**config.mk**
```make
export PLATFORM = ihp-sg13g2
export DESIGN_NAME = seg_scan_decoder
export DESIGN_NICKNAME = d
export VERILOG_FILES = /design/src/rtl/seg_pkg.sv /design/src/rtl/seg_pattern_decode.sv /design/src/rtl/seg_scan_decoder.sv
export SDC_FILE = /design/constraint.sdc
export NUM_CORES = 1
export LEC_CHECK = 0
export BUFFER_PORTS_ARGS = -buffer_cell sg13g2_buf_2
export CAP_MARGIN = 15
export CORE_UTILIZATION = 50
export DETAILED_ROUTE_END_ITERATION = 6
export MAX_ROUTING_LAYER = Metal4
export PLACE_DENSITY = 0.73
export SKIP_LAST_GASP = 1
export SYNTH_ARGS = -nofsm -noshare
export SYNTH_HDL_FRONTEND = slang
export SYNTH_SLANG_ARGS = --single-unit
```
**constraint.sdc**
```tcl
create_clock -name clk -period 2.9 [get_ports clk]
set_input_delay 0.58 -clock clk [delete_from_list [all_inputs] [get_ports clk]]
set_output_delay 0.58 -clock clk [all_outputs]
set_load 0.02 [all_outputs]
```
**src/rtl/seg_pkg.sv**
```systemverilog
// seg_pkg: shared constants for the seven-segment scan decoder.
//   - segment bit indices within a sampled byte {a,b,c,d,e,f,g,dp}
//   - 7-bit segment patterns (a..g) for hex digits 0-F, blank and minus
//   - 5-bit digit codes for blank, minus and undecodable patterns
//   - is_onehot(): digit-enable validity check
package seg_pkg;

  localparam int unsigned SEG_A  = 7;
  localparam int unsigned SEG_B  = 6;
  localparam int unsigned SEG_C  = 5;
  localparam int unsigned SEG_D  = 4;
  localparam int unsigned SEG_E  = 3;
  localparam int unsigned SEG_F  = 2;
  localparam int unsigned SEG_G  = 1;
  localparam int unsigned SEG_DP = 0;

  // Patterns are {a,b,c,d,e,f,g}
  localparam logic [6:0] PAT_0     = 7'b1111110;
  localparam logic [6:0] PAT_1     = 7'b0110000;
  localparam logic [6:0] PAT_2     = 7'b1101101;
  localparam logic [6:0] PAT_3     = 7'b1111001;
  localparam logic [6:0] PAT_4     = 7'b0110011;
  localparam logic [6:0] PAT_5     = 7'b1011011;
  localparam logic [6:0] PAT_6     = 7'b1011111;
  localparam logic [6:0] PAT_7     = 7'b1110000;
  localparam logic [6:0] PAT_8     = 7'b1111111;
  localparam logic [6:0] PAT_9     = 7'b1111011;
  localparam logic [6:0] PAT_A     = 7'b1110111;
  localparam logic [6:0] PAT_B     = 7'b0011111;
  localparam logic [6:0] PAT_C     = 7'b1001110;
  localparam logic [6:0] PAT_D     = 7'b0111101;
  localparam logic [6:0] PAT_E     = 7'b1001111;
  localparam logic [6:0] PAT_F     = 7'b1000111;
  localparam logic [6:0] PAT_BLANK = 7'b0000000;
  localparam logic [6:0] PAT_MINUS = 7'b0000001;

  localparam logic [4:0] CODE_BLANK = 5'd16;
  localparam logic [4:0] CODE_MINUS = 5'd17;
  localparam logic [4:0] CODE_ERR   = 5'd31;

  function automatic logic is_onehot(input logic [7:0] v);
    return (v != '0) && ((v & (v - 8'd1)) == '0);
  endfunction

endpackage

```
**src/rtl/seg_pattern_decode.sv**
```systemverilog
// seg_pattern_decode: combinational segment-byte decoder.
// Ports:
//   pattern [7:0] in  : sampled segments {a,b,c,d,e,f,g,dp}, active-high
//   code    [4:0] out : 0-15 for hex digits, 16 blank, 17 minus, 31 otherwise
//   dp            out : decimal-point bit, passed through
//   err           out : pattern did not match any known character
module seg_pattern_decode
  import seg_pkg::*;
(
  input  logic [7:0] pattern,
  output logic [4:0] code,
  output logic       dp,
  output logic       err
);

  logic [6:0] segs;

  assign segs = pattern[SEG_A:SEG_G];
  assign dp   = pattern[SEG_DP];

  always_comb begin
    code = CODE_ERR;
    err  = 1'b0;
    unique case (segs)
      PAT_0:     code = 5'd0;
      PAT_1:     code = 5'd1;
      PAT_2:     code = 5'd2;
      PAT_3:     code = 5'd3;
      PAT_4:     code = 5'd4;
      PAT_5:     code = 5'd5;
      PAT_6:     code = 5'd6;
      PAT_7:     code = 5'd7;
      PAT_8:     code = 5'd8;
      PAT_9:     code = 5'd9;
      PAT_A:     code = 5'd10;
      PAT_B:     code = 5'd11;
      PAT_C:     code = 5'd12;
      PAT_D:     code = 5'd13;
      PAT_E:     code = 5'd14;
      PAT_F:     code = 5'd15;
      PAT_BLANK: code = CODE_BLANK;
      PAT_MINUS: code = CODE_MINUS;
      default: begin
        code = CODE_ERR;
        err  = 1'b1;
      end
    endcase
  end

endmodule

```
**src/rtl/seg_scan_decoder.sv**
```systemverilog
// seg_scan_decoder: recovers an 8-digit frame from a multiplexed
// seven-segment display scan.
// Parameters:
//   STABLE_CYC  : identical consecutive samples needed to accept a digit
//   TIMEOUT_CYC : cycles without an acceptance before scan_lost sets
// Ports:
//   clk, rst (sync, active-high)
//   seg_en [7:0]  : digit enables, nominally one-hot
//   seg0   [7:0]  : segments for digits 7..4; seg1 [7:0]: digits 3..0
//   frame_digits [39:0] : digit i code in [5i+4:5i]
//   frame_dp [7:0], frame_valid (1-cycle pulse), frame_err
//   scan_lost : only when SEG_SCAN_TIMEOUT_EN is defined
// Build option: SEG_SCAN_TIMEOUT_EN adds the lost-scan timeout.
module seg_scan_decoder
  import seg_pkg::*;
#(
  parameter int unsigned STABLE_CYC  = 4,
  parameter int unsigned TIMEOUT_CYC = 1048576
) (
  input  logic        clk,
  input  logic        rst,
  input  logic [7:0]  seg_en,
  input  logic [7:0]  seg0,
  input  logic [7:0]  seg1,
  output logic [39:0] frame_digits,
  output logic [7:0]  frame_dp,
  output logic        frame_valid,
  output logic        frame_err
`ifdef SEG_SCAN_TIMEOUT_EN
  ,
  output logic        scan_lost
`endif
);

  localparam int unsigned SW = $clog2(STABLE_CYC + 1);
  localparam logic [SW-1:0] STABLE_MAX = SW'(STABLE_CYC);

  logic [7:0]    en_q, s0_q, s1_q;
  logic [7:0]    prev_en, prev_pat;
  logic [SW-1:0] stab_cnt, stab_next;
  logic [2:0]    idx;
  logic [7:0]    pat_sel;
  logic          sample_ok, same, accept, latch;
  logic [4:0]    dec_code;
  logic          dec_dp, dec_err;
  logic [39:0]   work_digits;
  logic [7:0]    work_dp, seen, seen_nx;
  logic          work_err, err_nx;

  seg_pattern_decode u_decode (
    .pattern (pat_sel),
    .code    (dec_code),
    .dp      (dec_dp),
    .err     (dec_err)
  );

  always_comb begin
    idx = '0;
    for (int unsigned i = 0; i < 8; i++) begin
      if (en_q[i]) idx = 3'(i);
    end
  end

  assign sample_ok = is_onehot(en_q);
  assign pat_sel   = idx[2] ? s0_q : s1_q;
  assign same      = (en_q == prev_en) && (pat_sel == prev_pat);
  assign latch     = (seen == 8'hFF);

  // Counter saturates at STABLE_MAX; acceptance fires only on the transition
  // into STABLE_MAX so a held sample is accepted exactly once.
  always_comb begin
    stab_next = '0;
    if (sample_ok) begin
      if (same && stab_cnt != '0)
        stab_next = (stab_cnt == STABLE_MAX) ? stab_cnt : stab_cnt + SW'(1);
      else
        stab_next = SW'(1);
    end
  end

  assign accept = sample_ok && (stab_next == STABLE_MAX) &&
                  !(same && stab_cnt == STABLE_MAX);

`ifdef SEG_SCAN_TIMEOUT_EN
  localparam int unsigned TW = $clog2(TIMEOUT_CYC + 1);
  localparam logic [TW-1:0] TMO_LAST = TW'(TIMEOUT_CYC - 1);
  localparam logic [TW-1:0] TMO_FULL = TW'(TIMEOUT_CYC);

  logic [TW-1:0] tmo_cnt;
  logic          tmo_hit;

  assign tmo_hit = !accept && (tmo_cnt == TMO_LAST);

  always_ff @(posedge clk) begin
    if (rst) begin
      tmo_cnt   <= '0;
      scan_lost <= 1'b0;
    end else if (accept) begin
      tmo_cnt   <= '0;
      scan_lost <= 1'b0;
    end else begin
      if (tmo_cnt != TMO_FULL) tmo_cnt <= tmo_cnt + TW'(1);
      if (tmo_hit) scan_lost <= 1'b1;
    end
  end
`else
  // TIMEOUT_CYC only matters when the timeout is built in.
  logic unused_timeout;
  assign unused_timeout = (TIMEOUT_CYC == 0);
`endif

  // Latch clears the mask first so an acceptance in the same cycle
  // lands in the next frame.
  always_comb begin
    seen_nx = latch ? '0 : seen;
    err_nx  = latch ? 1'b0 : work_err;
    if (accept) begin
      seen_nx[idx] = 1'b1;
      err_nx       = err_nx | dec_err;
    end
`ifdef SEG_SCAN_TIMEOUT_EN
    if (tmo_hit) seen_nx = '0;
`endif
  end

  always_ff @(posedge clk) begin
    if (rst) begin
      en_q         <= '0;
      s0_q         <= '0;
      s1_q         <= '0;
      prev_en      <= '0;
      prev_pat     <= '0;
      stab_cnt     <= '0;
      work_digits  <= '0;
      work_dp      <= '0;
      work_err     <= 1'b0;
      seen         <= '0;
      frame_digits <= '0;
      frame_dp     <= '0;
      frame_valid  <= 1'b0;
      frame_err    <= 1'b0;
    end else begin
      en_q        <= seg_en;
      s0_q        <= seg0;
      s1_q        <= seg1;
      prev_en     <= en_q;
      prev_pat    <= pat_sel;
      stab_cnt    <= stab_next;
      frame_valid <= 1'b0;
      if (latch) begin
        frame_digits <= work_digits;
        frame_dp     <= work_dp;
        frame_err    <= work_err;
        frame_valid  <= 1'b1;
      end
      if (accept) begin
        work_digits[5*int'(idx) +: 5] <= dec_code;
        work_dp[idx]                  <= dec_dp;
      end
      seen     <= seen_nx;
      work_err <= err_nx;
    end
  end

endmodule

```
**ihp-sg13g2_excerpts/config.mk**
```make
# Excerpt of ihp-sg13g2/config.mk
# A value set with ?= is a default, which the design's own settings replace.
export DONT_USE_CELLS += \
sg13g2_lgcp_1 \
sg13g2_sighold \
sg13g2_slgcp_1 \
sg13g2_dfrbp_2
export IO_PLACER_V ?= Metal2
export IO_PLACER_H ?= Metal3
export MIN_ROUTING_LAYER    ?= Metal2
export MAX_ROUTING_LAYER    ?= Metal5
```
**ihp-sg13g2_excerpts/tech.lef**
```lef
# Excerpt of ihp-sg13g2/lef/sg13g2_tech.lef
LAYER Metal1
  TYPE ROUTING ;
  DIRECTION HORIZONTAL ;
  PITCH 0.42 ;
  WIDTH 0.16 ;
END Metal1
LAYER Metal2
  TYPE ROUTING ;
  DIRECTION VERTICAL ;
  PITCH 0.48 ;
  WIDTH 0.20 ;
END Metal2
LAYER Metal3
  TYPE ROUTING ;
  DIRECTION HORIZONTAL ;
  PITCH 0.42 ;
  WIDTH 0.20 ;
END Metal3
LAYER Metal4
  TYPE ROUTING ;
  DIRECTION VERTICAL ;
  PITCH 0.48 ;
  WIDTH 0.20 ;
END Metal4
LAYER Metal5
  TYPE ROUTING ;
  DIRECTION HORIZONTAL ;
  PITCH 0.42 ;
  WIDTH 0.20 ;
END Metal5
# Excerpt of ihp-sg13g2/lef/sg13g2_stdcell.lef
SITE CoreSite
  CLASS CORE ;
  SIZE 0.48 BY 3.78 ;
END CoreSite
```
**ihp-sg13g2_excerpts/setRC.tcl**
```tcl
# Excerpt of ihp-sg13g2/setRC.tcl
# kohm/um and pF/um, for estimates until the routed wires are extracted.
set_layer_rc -layer Metal2 -resistance 2.53519E-03 -capacitance 1.69121E-04
set_layer_rc -layer Metal3 -resistance 1.54329E-03 -capacitance 1.82832E-04
set_layer_rc -layer Metal4 -resistance 6.31424E-04 -capacitance 1.66454E-04
set_layer_rc -layer Metal5 -resistance 6.84051E-04 -capacitance 8.57431E-05
set_wire_rc -signal -resistance 2.07259E-03 -capacitance 1.73072E-04
set_wire_rc -clock -resistance 2.48603E-03 -capacitance 1.44812E-04
```
**ihp-sg13g2_excerpts/cells.lib**
```liberty
/* Parts of the Liberty data used for synthesis and timing (excerpt, values as in the source).
   Cells: for some kinds of gate, the type with the most instances after synthesis of run 1. It also
   covers part of the worst setup path after layout of run 1. Delay tables are given for some arcs
   of that path. Further tables are examples, with their first few index points only. Other cells,
   attributes and tables are omitted. */
/* ihp-sg13g2/lib/sg13g2_stdcell_typ_1p20V_25C.lib */
library (sg13g2_stdcell_typ_1p20V_25C) {
  delay_model : table_lookup;
  capacitive_load_unit (1,pf);
  leakage_power_unit : "1pW";
  time_unit : "1ns";
  voltage_unit : "1V";
  nom_temperature : 25;
  nom_voltage : 1.2;
  operating_conditions (sg13g2_stdcell_typ_1p20V_25C) {
    process : 1;
    temperature : 25;
    voltage : 1.2;
  }
  lu_table_template (TIMING_DELAY_7x7ds1) {
    variable_1 : input_net_transition;
    variable_2 : total_output_net_capacitance;
  }
  power_lut_template (passive_POWER_7x1ds1) {
    variable_1 : input_transition_time;
  }
  cell (sg13g2_a21oi_1) {
    area : 9.072;
    cell_leakage_power : 114.477;
    pin (Y) {
      direction : "output";
      function : "!((A1*A2)+B1)";
    }
    pin (A1) {
      direction : "input";
      capacitance : 0.00301392;
    }
    pin (A2) {
      direction : "input";
      capacitance : 0.00304949;
    }
    pin (B1) {
      direction : "input";
      capacitance : 0.00287829;
    }
  }
  cell (sg13g2_buf_1) {
    area : 7.2576;
    cell_leakage_power : 110.317;
    pin (X) {
      direction : "output";
      function : "A";
    }
    pin (A) {
      direction : "input";
      capacitance : 0.00226339;
    }
  }
  cell (sg13g2_buf_2) {
    area : 9.072;
    pin (X) {
      direction : "output";
      function : "A";
      timing () {
        related_pin : "A";
        timing_sense : positive_unate;
        timing_type : combinational;
        cell_fall (TIMING_DELAY_7x7ds1) {
          index_1 ("0.0186, 0.0966, 0.174, 0.3294, 0.6408, 1.263, 2.5074");
          index_2 ("0.001, 0.0468, 0.078, 0.1296, 0.216, 0.36, 0.6");
          values ( \
            "0.0610477, 0.122568, 0.157706, 0.215185, 0.311077, 0.470558, 0.736255", \
            "0.0973287, 0.160149, 0.195372, 0.252816, 0.348678, 0.508213, 0.773823", \
            "0.121182, 0.185907, 0.221283, 0.278717, 0.374545, 0.533945, 0.799671", \
            "0.154834, 0.224317, 0.259635, 0.317004, 0.4127, 0.572011, 0.837483", \
            "0.200369, 0.278554, 0.314848, 0.371552, 0.466412, 0.625818, 0.890958", \
            "0.25536, 0.348347, 0.386094, 0.442896, 0.537948, 0.696205, 0.961124", \
            "0.323575, 0.436744, 0.478766, 0.539276, 0.635419, 0.794093, 1.05872" \
          );
        }
      }
    }
    pin (A) {
      direction : "input";
      capacitance : 0.00261926;
    }
  }
  cell (sg13g2_dfrbpq_1) {
    area : 48.9888;
    cell_leakage_power : 510.516;
    pin (Q) {
      direction : "output";
      function : "IQ";
    }
    pin (CLK) {
      direction : "input";
      capacitance : 0.00276968;
      internal_power () {
        rise_power (passive_POWER_7x1ds1) {
          index_1 ("0.0186, 0.0966");
          values ( \
            "0.0110468, 0.0106605" \
          );
        }
      }
    }
    pin (D) {
      direction : "input";
      capacitance : 0.00141962;
    }
    pin (RESET_B) {
      direction : "input";
      capacitance : 0.00508666;
    }
    ff (IQ,IQN) {
      clear : "RESET_B'";
      clocked_on : "CLK";
      next_state : "D";
    }
  }
  cell (sg13g2_nand2_1) {
    area : 7.2576;
    cell_leakage_power : 81.2456;
    pin (Y) {
      direction : "output";
      function : "!(A*B)";
    }
    pin (A) {
      direction : "input";
      capacitance : 0.00288593;
    }
    pin (B) {
      direction : "input";
      capacitance : 0.00297812;
    }
  }
  cell (sg13g2_nor4_2) {
    area : 21.7728;
    pin (Y) {
      direction : "output";
      function : "!(A+B+C+D)";
      timing () {
        related_pin : "B";
        timing_sense : negative_unate;
        timing_type : combinational;
        cell_rise (TIMING_DELAY_7x7ds1) {
          index_1 ("0.0186, 0.0966, 0.174, 0.3294, 0.6408, 1.263, 2.5074");
          index_2 ("0.001, 0.0468, 0.078, 0.1296, 0.216, 0.36, 0.6");
          values ( \
            "0.106402, 0.381209, 0.565723, 0.870422, 1.38039, 2.23012, 3.64633", \
            "0.131772, 0.407908, 0.592791, 0.898184, 1.40872, 2.25888, 3.6756", \
            "0.148284, 0.429142, 0.614416, 0.91995, 1.43094, 2.28123, 3.69725", \
            "0.171035, 0.469407, 0.655678, 0.961455, 1.47611, 2.32276, 3.73989", \
            "0.198486, 0.541047, 0.735455, 1.04524, 1.55715, 2.40812, 3.82583", \
            "0.229612, 0.652975, 0.869757, 1.19948, 1.724, 2.5772, 3.99471", \
            "0.283305, 0.82364, 1.08197, 1.45514, 2.02385, 2.90841, 4.33699" \
          );
        }
      }
    }
    pin (A) {
      direction : "input";
      capacitance : 0.00575888;
    }
    pin (B) {
      direction : "input";
      capacitance : 0.00571716;
    }
    pin (C) {
      direction : "input";
      capacitance : 0.00567206;
    }
    pin (D) {
      direction : "input";
      capacitance : 0.00553397;
    }
  }
}
```
## After elaboration in Yosys (flattened, before gate mapping)

Cells that the tools add are included.

- Equality and inequality tests: 22
- Reductions and logical operators: 13
- Magnitude comparators: 2
- Mux-type cells: 22
- Bitwise gates (word level): 3
- $add $sub $neg: 3
- Multipliers: 1
- Shift-type cells: 2

Operators by type and width:

| kind | number |
|---|---|
| $pmux W5 S18 | 1 |
| $eq A7 B7 Y1 const B | 12 |
| $bwmux W40 | 1 |
| $shift A5 B33 Y40 const A | 1 |
| $shiftx A5 B33 Y40 | 1 |
| $neg A6 Y33 | 1 |
| $mux W3 | 9 |
| $mux W8 | 3 |
| $eq A7 B6 Y1 const B | 3 |
| $reduce_or A18 Y1 | 1 |
| $eq A8 B8 Y1 | 2 |
| $and A8 B8 Y8 | 1 |
| $bwmux W8 | 1 |
| $eq A8 B8 Y1 const B | 1 |
| $logic_not A8 Y1 | 1 |
| $or A8 B8 Y8 | 1 |
| $reduce_bool A8 Y1 | 1 |
| $sub A8 B1 Y8 const B | 1 |
| $eq A7 B1 Y1 const B | 1 |
| $eq A7 B5 Y1 const B | 1 |
| $logic_and A1 B1 Y1 | 7 |
| $logic_not A7 Y1 | 1 |
| $eq A3 B3 Y1 const B | 2 |
| $mul A3 B3 Y6 const A | 1 |
| other kinds (8) | 13 |

- Logic and storage cells: 82
- Bits in registers: 150
- Output and inout port bits: 50
- Bits of input ports: 26

## Longest topological paths before layout

Gate-level depths: netlist of run 1.

- Word-level depth: 17
- Gate-level depth with buffers: 13

## Cells and area by module

Synthesis of run 1 repeated with hierarchy kept, for this count alone.

- Cell total of the unflattened synthesis: 734
- Area, all modules: 13,270.3 um2

By module, submodules not included:

| module | area an instance (um2) | cells each | sequential area each (um2) | instances |
|---|---|---|---|---|
| seg_scan_decoder | 12,475.7 | 662 | 7,348.3 | 1 |
| seg_pattern_decode | 794.6 | 72 | 0.0 | 1 |

## Least setup slack after synthesis of run 1

No wires, ideal clock.

- Path kind: register to register
- Start point: reg en_q[5]
- End point: reg work_digits[8]
- Path buffers: 4
- Library setup time: 0.120 ns
- Data required time: 2.780 ns
- Data arrival time: 1.627 ns
- Stages on the path, launching flop included: 12
- Slack: 1.153 ns
- Cells stage by stage: dfrbpq_1 buf_8 or4_1 buf_4 mux2_2 a221oi_1 nand4_1 buf_4 nor4_2 buf_2 nor2b_1 nor2_1

- Word-level cells in the longest chain between the ends: 12

Ends and longest elaborated chain:

| item | line | text |
|---|---|---|
| start, declared | seg_scan_decoder.sv:38 | `logic [7:0] en_q, s0_q, s1_q;` |
| start signal, assigned | seg_scan_decoder.sv:143 | `en_q <= seg_en;` |
| parallel branches: the longest is 12 deep, another holds $neg A6 Y33 | n/a |  |
| end signal, assigned by index | seg_scan_decoder.sv:157 | `work_digits[5*int'(idx) +: 5] <= dec_code;` |
| end, declared | seg_scan_decoder.sv:46 | `logic [39:0] work_digits;` |

Parallel ways; which one is timed is not known.
A chain may end at the register's enable or synchronous reset.

## Worst setup path in the final report of run 1

- Start point: reg en_q[5]
- End point: reg work_digits[5]

Same word-level chain as after synthesis.

## Use of the excerpt's cells after synthesis of run 1

Instances and area:

| library cell | number | area of all instances (um2) |
|---|---|---|
| dfrbpq_1 | 150 | 7,348.3 |
| nand2_1 | 140 | 1,016.1 |
| a21oi_1 | 103 | 934.4 |
| buf_1 | 54 | 391.9 |
| buf_2 | 13 | 117.9 |
| nor4_2 | 7 | 152.4 |
| types not in the excerpt (26) | 329 | 3,331.0 |
| all cells | 796 | 13,292.0 |

## Cell delays on the worst setup path of the routed design of run 1

Loads are pin plus wire capacitance. Wire resistance can move a delay away from a plain table lookup.

- Path kind: register to register
- Clock arrival at the launching flip-flop: 0.3640 ns

Arcs:

| library cell | arc | transitions | wire delay to the input (ns) | input transition (ns) | load capacitance (pF) | arc delay (ns) | output arrival (ns) |
|---|---|---|---|---|---|---|---|
| dfrbpq_1 | CLK -> Q | rise -> fall | 0.0000 | 0.0244 | 0.0379 | 0.2439 | 0.6078 |
| nor4_1 | A -> Y | fall -> rise | 0.0005 | 0.1212 | 0.0034 | 0.1754 | 0.7837 |
| buf_1 | A -> X | rise -> rise | 0.0000 | 0.1251 | 0.0334 | 0.1847 | 0.9684 |
| buf_1 | A -> X | rise -> rise | 0.0005 | 0.1418 | 0.0256 | 0.1678 | 1.1366 |
| nand3_1 | A -> Y | rise -> fall | 0.0002 | 0.1108 | 0.0038 | 0.0914 | 1.2282 |
| a221oi_1 | B2 -> Y | fall -> rise | 0.0000 | 0.0700 | 0.0063 | 0.1736 | 1.4018 |
| nand4_1 | B -> Y | rise -> fall | 0.0001 | 0.1453 | 0.0380 | 0.4154 | 1.8173 |
| buf_2 | A -> X | fall -> fall | 0.0008 | 0.4353 | 0.0277 | 0.2124 | 2.0304 |
| nor4_2 | B -> Y | fall -> rise | 0.0001 | 0.0659 | 0.0265 | 0.2752 | 2.3058 |
| buf_1 | A -> X | rise -> rise | 0.0005 | 0.3087 | 0.0345 | 0.2290 | 2.5353 |
| o21ai_1 | A2 -> Y | rise -> fall | 0.0007 | 0.1472 | 0.0062 | 0.0979 | 2.6338 |
| a21oi_1 | B1 -> Y | fall -> rise | 0.0001 | 0.0692 | 0.0027 | 0.0725 | 2.7065 |

- Data arrival time: 2.7065 ns
- Data required time: 3.1430 ns
- Slack: 0.4366 ns

==> results of run 1 <==
[final cells by class]
class | count | area share (%)
flip-flops and latches | 150 | 44.5
multi-input cells | 557 | 31.6
clock buffers | 49 | 9.10
repair buffers | 153 | 7.56
tie cells | 150 | 6.59
inverters | 12 | 0.395
clock inverters | 10 | 0.329
[state kept, by name, indices dropped and copies added, names as in the netlist, 8 cells and up]
name	cells
frame_digits	40
s1_q	8
work_dp	8
work_digits	40
s0_q	8
prev_pat	8
en_q	8
seen	8
prev_en	8
frame_dp	8
[routing by layer]
layer   vias up  share of wire (%)  GRT usage [%]
Metal5        -                  0              -
Metal4        0                3.3              0
Metal2     2653                 52           21.2
Metal3      162                 45           13.5
Metal1     3216                  -              -
[worst paths after layout]
check	startpoint	to	slack (ns)	cells past startpoint
worst max-delay path	en_q[5]	work_digits[5]	0.44	11
worst min register to register	work_digits[29]	frame_digits[29]	0.29	2
worst min-delay path	work_digits[29]	frame_digits[29]	0.29	2
worst max register to register	en_q[5]	work_digits[5]	0.44	11
[power by group through the flow]
| stage | Combinational, uW | Clock, uW | Sequential [uW] |
|---|---|---|---|
| global route | 246 | 2480 | 2850 |
| global placement | 211 | 0 | 2870 |
| detailed placement | 212 | 0 | 2870 |
| floorplan | 174 | 0 | 2860 |
| CTS | 213 | 2380 | 2850 |
| finish | 217 | 2350 | 2850 |
[metrics by stage]
step	worst slack, ns	power, uW	hold slack [ns]	area, um^2	utilization [%]
global placement	0.564	3080	0.280	15000	57.9
floorplan	1.15	3030	0.265	14400	-
CTS	0.455	5440	0.288	16500	64.0
global route	0.170	5580	0.258	16500	64.0
detailed placement	0.461	3090	0.281	15000	57.9
finish	0.437	5420	0.287	16500	64.0
[placed cells by master (no fill, tap or decap), types with 7 or more instances in the layout]
cell        n
a21oi_1   103
a22oi_1     7
and2_1     17
buf_1      77
buf_16     16
buf_2      76
buf_8      33
dfrbpq_1  150
inv_1      22
mux2_1     10
nand2_1   140
nand2b_1   26
nand3_1    17
nand3b_1    9
nand4_1    16
nor2_1     44
nor2b_1    43
nor3_1      9
nor4_1     15
nor4_2      7
o21ai_1    45
or2_1       8
tiehi     150
xnor2_1    15
[cell families after synthesis]
kind of cell    count (synthesis)  share of synthesized area (%)
flops                         150                           55.3
compound gates                163                           11.5
xor+xnor                       17                           1.86
mux                            11                           1.52
buf+inv                        88                           5.45
simple gates                  366                           24.3
other cells                     1                         0.0546
[worst min-delay path: stages (launching register included)]
cell and delay (ns):
dfrbpq_1 0.17, nand2_1 0.04, a21oi_1 0.05
==> results.md, run 1 <==
- Worst path max stage delay: around 0.42 ns
- Sw power: approximately 860 uW
- Pwr dens: between 300 and 400 mW/mm^2
- Peak VDD IR: 6.15 mV
- Yosys top cell area share: 55.3%
- Comb pwr share: approximately 4.0%
- WS Path Type: flop to flop
- CTS tree: done
- Die height: around 200 um
- Critical path's slowest cell: nand4_1
- Final Cycle Share: between 80% and 90%
- Worst EP required: around 3.1 ns
- Post-route setup TNS: 0 ns
- Slew headroom: about four fifths
- Mean area per synthesized cell: about 17 um^2
- Final Hold Violating Endpoints: 0
- Largest net degree at the start of global routing: 17
- Worst-case clock buffer depth: 3
- Synth top area cells: dfrbpq_1 (55%), nand2_1 (7.6%), a21oi_1 (7.0%), o21ai_1 (3.1%), buf_1 (2.9%)
- Post-synth top area cell: dfrbpq_1
- Switching Fraction: 15.9%
- DPL Wire Length: around 18000 um
- Internal power: 4550 uW
- 1st-iter DRT viols: approximately 320
- Metal4 wire length: 779 um
- Max_cap viols: 0
- P&R area growth vs syn: 24.3%
- Hold_buf cts: 0
- Cells after synthesis: between 700 and 800
- Hold WC Path Type: flop to flop
- Area of the multi-input gates: approximately 0.0052 mm^2
- DRT Metal2 WL: between 10000 and 15000 um
- TritonRoute pass-1 iters: 4
- Post-route DRC: 0
- Dpl cells: slightly above 1000
- Crit Path Max Fanout: 8
- IO Count: 76
- Status: finished, violations left
- WP buf/inv: 4
- Grt ovf: 0
- Synth cell types: 32
- Skew-Pair Late Insertion Delay: about 0.38 ns
- CTS buffer count: 49
- Die Area: a little under 0.04 mm^2
- Input/output buffers: 75
- Most common cell in the netlist: dfrbpq_1
- Synth Register Bits: 150
- Synth Flop Type: dfrbpq_1
- Final setup fails: 0
- CTS H-tree lvls: 5
- YS warnings: 1
- Root buffer cell: buf_8
- Post-CTS setup repair buffer count: 0
- Antenna Nets Post-Route: 0
- Measured slew at the worst slew-check pin: just under 0.5 ns
- Placer Congestion: between 0.6 and 0.7
- Crit-path most repeated cell: buf_1
- Non-filler cells, final: 1081
- First-pass GRT wire length: between 30000 and 40000 um
- Power share of the sequential group: 52.6%
- Pins over their fanout limit: 1
- N_diodes: 0
- Core box area: approximately 0.026 mm^2
- Wire per inst: about 22 um
- Resize count post-CTS: 0
- GRT Resource Usage Total: about an eighth
- Final #Nets: ~1100
- Crit. End Element: flop
- Failing checks: fanout limit
- RSZ-0062 raised after global routing: no
- CTS sink count: 150
- Share of cells above drive strength 1: between 10% and 20%
- Critical path, cell by cell: nor4_1 > buf_1 > buf_1 > nand3_1 > a221oi_1 > nand4_1 > buf_2 > nor4_2 > buf_1 > o21ai_1 > a21oi_1
- Final Max Tran Viols: 0
- Crit path arrival time: 2.71 ns
- Top cell family by delay on the critical path: simple AND/OR/NAND/NOR gates
- Die extent in x: between 150 and 200 um
- Seq/Total Area, Yosys: approximately 55%
- Initial core utilization: between 50% and 60%
- Clk slew on worst S/H paths: approximately 0.02 ns
- Synth Cell Area: 0.0133 mm^2
- Vias per Instance: between 5 and 6
- DRT Wirelength: 23700 um
- Final worst path period need: ~2.5 ns
- Commonest cells in the netlist: dfrbpq_1 (150), nand2_1 (140), a21oi_1 (103), buf_1 (54), o21ai_1 (45)
- Clk network pwr share: between 40% and 50%
- Vias in the first global route: 6327
- DR vias: around 6000
- Initial antenna violation count: 0
- FF/Latch Area: approximately 0.0073 mm^2
- Placement row count: 42
- Fillers: between 1000 and 1500
- Fmax: ~0.41 GHz
- Well tap count: 0
- Metal3 WL: 10600 um
- Startpoint types: flop
- Lkg Pwr: 0.675 uW
- Post-Route Skew: roughly 0.015 ns
Power figures use the tool's default switching activity.
==> run 2: changes to the inputs <==
clock period = 2.5 ns   (was 2.9 ns; I/O delays follow)
==> run 2 against run 1 <==
  * The run still ends with fanout limit unresolved
  * Cell count grew 0.37%
  * Wire length grew 1.4%
  * Non-clock buffer count grew 4
  * Die area is the same
  * Sequential cell count is the same
  * Sequential power grew 16%
  * First-iteration DRC count shrank 7.4%
  * Utilization grew 0.25 points
  * Maximum frequency grew 8.7%
  * Via count grew 0.30%
  * Worst hold slack lost 0.0079 ns
  * Global-route usage is essentially flat
  * Critical endpoint is now work_digits[6]
==> results.md, run 2 (synthesis gave the netlist of run 1 again) <==
- Crit Path Max Fanout: 8
- DR vias: roughly 6000
- Hold_buf cts: 0
- Initial core utilization: 51.5%
- Slew headroom: roughly 82%
- Final worst slack: approximately 0.23 ns
- Most frequent cells in the layout: dfrbpq_1 (150), tiehi (150), nand2_1 (140), a21oi_1 (103), buf_2 (80)
- Hold WC Path Type: input port to flop
- Fmax: 0.441 GHz
- Final Max Tran Viols: 0
- Root buffer cell: buf_8
- Top cell family by delay on the critical path: buffers and inverters
- Largest net degree at the start of global routing: 17
- Crit. End Element: flop
- Grt ovf: 0
- Wire per inst: 22.1 um
- Top Registers: frame_digits (40), work_digits (40)
- Core box area: between 0.02 and 0.03 mm^2
- Measured slew at the worst slew-check pin: around 0.45 ns
- Vias in the first global route: 6387
- RR Endpoint: work_digits[6]
- TritonRoute pass-1 iters: 5
- Die extent in x: 198 um
- Peak VDD IR: 3.80 mV
- Vias per Instance: ~5.6
- Resize count post-CTS: 0
- Final setup fails: 0
- Die height: 198 um
- N_diodes: 0
- Crit-path most repeated cell: buf_1
- 1st-iter DRT viols: 300
- Input/output buffers: 75
- FF-to-FF Start: en_q[5]
- CTS sink count: 150
- RSZ-0062 raised after global routing: no
- CTS buffer count: between 40 and 50
- Pwr dens: ~380 mW/mm^2
- Placer Congestion: 0.641
- P&R area growth vs syn: 24.8%
- Initial antenna violation count: 0
- Critical path, cell by cell: or4_1 > buf_8 > buf_1 > mux2_1 > xnor2_1 > nand4_1 > buf_1 > buf_1 > nor4_2 > buf_1 > o21ai_1 > a21oi_1
- Lkg Pwr: approximately 0.68 uW
- Pins over their fanout limit: 1
- Die Area: approximately 0.039 mm^2
- Post-CTS setup repair buffer count: 0
- Share of cells above drive strength 1: 12.8%
- Final worst path period need: 2.27 ns
- FF/Latch Area: ~0.0073 mm^2
- First-pass GRT wire length: approximately 39000 um
- Fillers: about 1300
- Antenna Nets Post-Route: 0
- Max_cap viols: 0
- CTS tree: done
- Hold Path Cell Cnt: 2
- Status: finished, violations left
- Well tap count: 0
- R2r worst-path depth: 12
- Clk slew on worst S/H paths: roughly 0.03 ns
- Post-route setup TNS: 0 ns
- Worst-case clock buffer depth: 3
- Skew-Pair Late Insertion Delay: 0.37 ns
- Critical path's slowest cell: or4_1
- DPL Wire Length: about 18000 um
- Post-Route Skew: between 0.005 and 0.006 ns
- WP buf/inv: 5
- Worst path max stage delay: 0.31 ns
- Worst hold start: seg_en[7]
- Startpoint types: flop
- GRT Resource Usage Total: between 10% and 20%
- Worst EP required: 2.75 ns
- DRT Wirelength: between 20000 and 25000 um
- Final Hold Violating Endpoints: 0
- Pre-CTS WS: around 0.13 ns
- CTS H-tree lvls: 5
- WS Path Type: flop to flop
- Post-route DRC: 0
- Final Cycle Share: 90.7%
- Final #Nets: between 1000 and 1500
- Endpoint, Worst Hold: en_q[7]
- IO Count: 76
- Placement row count: 42
- Failing checks: fanout limit
- Worst reg-to-reg setup slack: 0.23 ns
- Crit path arrival time: 2.51 ns
- Area of the multi-input gates: approximately 0.0052 mm^2
-- run 2: metrics by stage --
step	instance area (um^2)	std cells	util [%]	power, uW	hold WS (ns)
global route	16600	1085	64.2	6460	0.244
floorplan	14400	945	-	3520	0.265
global placement	15000	1026	58.1	3580	0.283
finish	16600	1085	64.2	6280	0.279
CTS	16600	1085	64.2	6310	0.260
detailed placement	15000	1026	58.1	3590	0.289
-- run 2: cell type report --
type                    count  share of cell area, %
clock buffers              49                   9.07
repair buffers            157                   7.84
multi-input cells         557                   31.5
clock inverters            10                  0.328
tie cells                 150                   6.56
flip-flops and latches    150                   44.3
inverters                  12                  0.394
-- run 2: per-layer routing --
layer,wire length [um],track usage (%)
Metal2,12300,20.8
Metal3,11000,13.8
Metal4,730,0.158
Metal5,0,-
-- run 2: worst max path at each step --
stage | start | to | slack (ns) | cells after the start
6_report | en_q[5] | work_digits[6] | 0.23 | 12
5_1_grt | en_q[5] | work_digits[6] | 0.04 | 12
4_1_cts | en_q[5] | work_digits[6] | 0.16 | 10
3_5_place_dp | en_q[5] | work_digits[7] | 0.13 | 10
3_3_place_gp | en_q[5] | work_digits[7] | 0.28 | 10
2_1_floorplan | en_q[5] | work_digits[8] | 0.75 | 11
-- run 2: report_power, final --
group | internal, uW | total, uW | switching, uW
Combinational | 94.6 | 258 | 164
Sequential | 3290 | 3310 | 21.5
Clock | 1910 | 2720 | 811
-- run 2: worst register-to-register path, stage delays in order (launching register included) --
cell      delay (ns)
dfrbpq_1        0.25
or4_1           0.31
buf_8           0.12
buf_1           0.09
mux2_1          0.17
xnor2_1         0.10
nand4_1         0.10
buf_1           0.17
buf_1           0.15
nor4_2          0.31
buf_1           0.22
o21ai_1         0.09
a21oi_1         0.07
==> run 3: changes to the inputs <==
clock period = 2.55 ns   (was 2.5 ns; I/O delays follow)
==> run 3 against run 2 <==
  * The run still ends with fanout limit unresolved
  * Cell count stayed put
  * Worst hold slack improved by 0.0072 ns
  * Worst setup slack improved by 0.095 ns
  * Clock power down 1%
  * Combinational power is 2% lower
  * Maximum frequency grew 2.0%
  * Non-clock buffer count is the same
  * Largest power group unchanged
==> results.md, run 3 (synthesis gave the netlist of run 1 again) <==
- Crit path arrival time: roughly 2.5 ns
- Die height: a little under 200 um
- Largest net degree at the start of global routing: 17
- RR Endpoint: work_digits[5]
- Skew-Pair Late Insertion Delay: roughly 0.37 ns
- Measured slew at the worst slew-check pin: 0.454 ns
- Well tap count: 0
- CTS buffer count: 49
- Pwr dens: between 300 and 400 mW/mm^2
- WS Path Type: flop to flop
- First-pass GRT wire length: slightly below 40000 um
- DRT Metal2 WL: roughly 12000 um
- Peak VDD IR: 5.29 mV
- CTS H-tree lvls: 5
- Crit Path Max Fanout: 8
- Final Cycle Share: between 80% and 90%
- WP buf/inv: 3
- Final worst slack: ~0.33 ns
- TritonRoute pass-1 iters: 4
- Status: finished, violations left
- Critical path's slowest cell: or4_1
- Crit-path most repeated cell: buf_1
- Lkg Pwr: approximately 0.66 uW
- DR vias: ~6000
- Max_cap viols: 0
- Initial core utilization: ~51%
- Die extent in x: approximately 200 um
- Core box area: about 0.026 mm^2
- Slew headroom: between 80% and 90%
- Final setup fails: 0
- IO Count: 76
- Most frequent cells in the layout: dfrbpq_1 (150), tiehi (150), nand2_1 (140), a21oi_1 (103), buf_2 (80)
- Post-route setup TNS: 0 ns
- Fmax: 0.450 GHz
- Worst-case clock buffer depth: 3
- R2r worst-path depth: 10
- P&R area growth vs syn: 24.8%
- Post-CTS setup repair buffer count: 0
- Share of cells above drive strength 1: 12.8%
- Post-route DRC: 0
- Crit. End Element: flop
- Worst path max stage delay: about 0.3 ns
- Worst hold start: work_digits[32]
- Input/output buffers: between 70 and 80
- Startpoint types: flop
- Post-Route Skew: 0.00616 ns
- PnR Total Power: around 6200 uW
- Endpoint, Worst Hold: work_digits[32]
- Worst reg-to-reg setup slack: 0.33 ns
- Fin util: between 60 and 70%
- Final #Nets: around 1100
- N_diodes: 0
- Critical path, cell by cell: or4_1 > buf_1 > mux2_1 > a22oi_1 > nand4_1 > buf_1 > nor4_2 > buf_1 > o21ai_1 > a21oi_1
- Grt ovf: 0
- Vias in the first global route: 6342
- Vias per Instance: 5.52
- Final worst path period need: between 2 and 2.5 ns
- Top cell family by delay on the critical path: simple AND/OR/NAND/NOR gates
- Placed inst area: 0.0150 mm^2
- Metal4 wire length: just over 1000 um
- Worst EP required: approximately 2.8 ns
- Initial antenna violation count: 0
- GRT Resource Usage Total: between 10% and 20%
- Placer Congestion: 0.637
- CTS tree: done
- Pins over their fanout limit: 1
- Antenna Nets Post-Route: 0
- Wire per inst: roughly 22 um
- FF-to-FF Start: en_q[5]
- Hold Path Cell Cnt: 2
- DPL Wire Length: 18000 um
- Placement row count: 42
- Post-Layout Inst Area: between 0.015 and 0.02 mm^2
- Hold WC Path Type: flop to flop
- Top Registers: frame_digits (40), work_digits (40)
- DRT Wirelength: roughly 24000 um
- Metal3 WL: 10400 um
- Final Max Tran Viols: 0
- Root buffer cell: buf_8
- RSZ-0062 raised after global routing: no
- Failing checks: fanout limit
- Clk slew on worst S/H paths: roughly 0.030 ns
- Fillers: between 1000 and 1500
- Die Area: 0.0392 mm^2
- Final Hold Violating Endpoints: 0
- 1st-iter DRT viols: 350
- CTS sink count: 150
- Pre-CTS WS: 0.293 ns
-- run 3: cell counts in the layout (fill, tap and decap cells not counted) --
Identical to the previous run, type by type.
-- run 3: report_power, final --
group / internal, uW / switching [uW] / total, uW
combinational: 90.6 / 161 / 252
clock: 1870 / 807 / 2680
sequential: 3220 / 20.8 / 3240
-- run 3: worst max-delay path by stage --
stage | start | to | depth (start not counted)
finish | en_q[5] | work_digits[5] | 10
global placement | en_q[5] | work_digits[7] | 9
detailed placement | en_q[5] | work_digits[23] | 9
floorplan | en_q[5] | work_digits[8] | 11
global route | en_q[5] | work_digits[21] | 10
CTS | en_q[5] | work_digits[6] | 9
-- run 3: repair_timing --
item                                    in CTS  in global routing
endpoints found under the setup margin       0                  1
hold buffers                                 0                  0
resized for setup                            0                  1
-- run 3: layout make-up --
type	count	area (um^2)	share of cell area, %
clock buffer	49	1500	9.07
tie	150	1090	6.56
clock inverter	10	54.4	0.328
inverter	12	65.3	0.394
multi-input combinational	557	5220	31.5
timing repair buffer	157	1300	7.84
sequential	150	7350	44.3
-- run 3: metrics by stage --
stage | hold WS (ns) | std cells
after CTS | 0.272 | 1085
final | 0.286 | 1085
after floorplan | 0.265 | 945
after global routing | 0.259 | 1085
after detailed placement | 0.285 | 1026
after global placement | 0.282 | 1026
-- run 3: routing by layer --
metal   up-vias  share of wire, %  track usage [%]
Metal5        -                 0                -
Metal4        0               4.2            0.147
Metal3      166                43             13.1
Metal2     2602                52             21.5
Metal1     3221                 -                -
-- run 3: worst reg2reg max path, stage delays in order (launching register included) --
cell      delay, ns
dfrbpq_1       0.24
or4_1          0.30
buf_1          0.17
mux2_1         0.19
a22oi_1        0.11
nand4_1        0.20
buf_1          0.18
nor4_2         0.30
buf_1          0.23
o21ai_1        0.09
a21oi_1        0.08
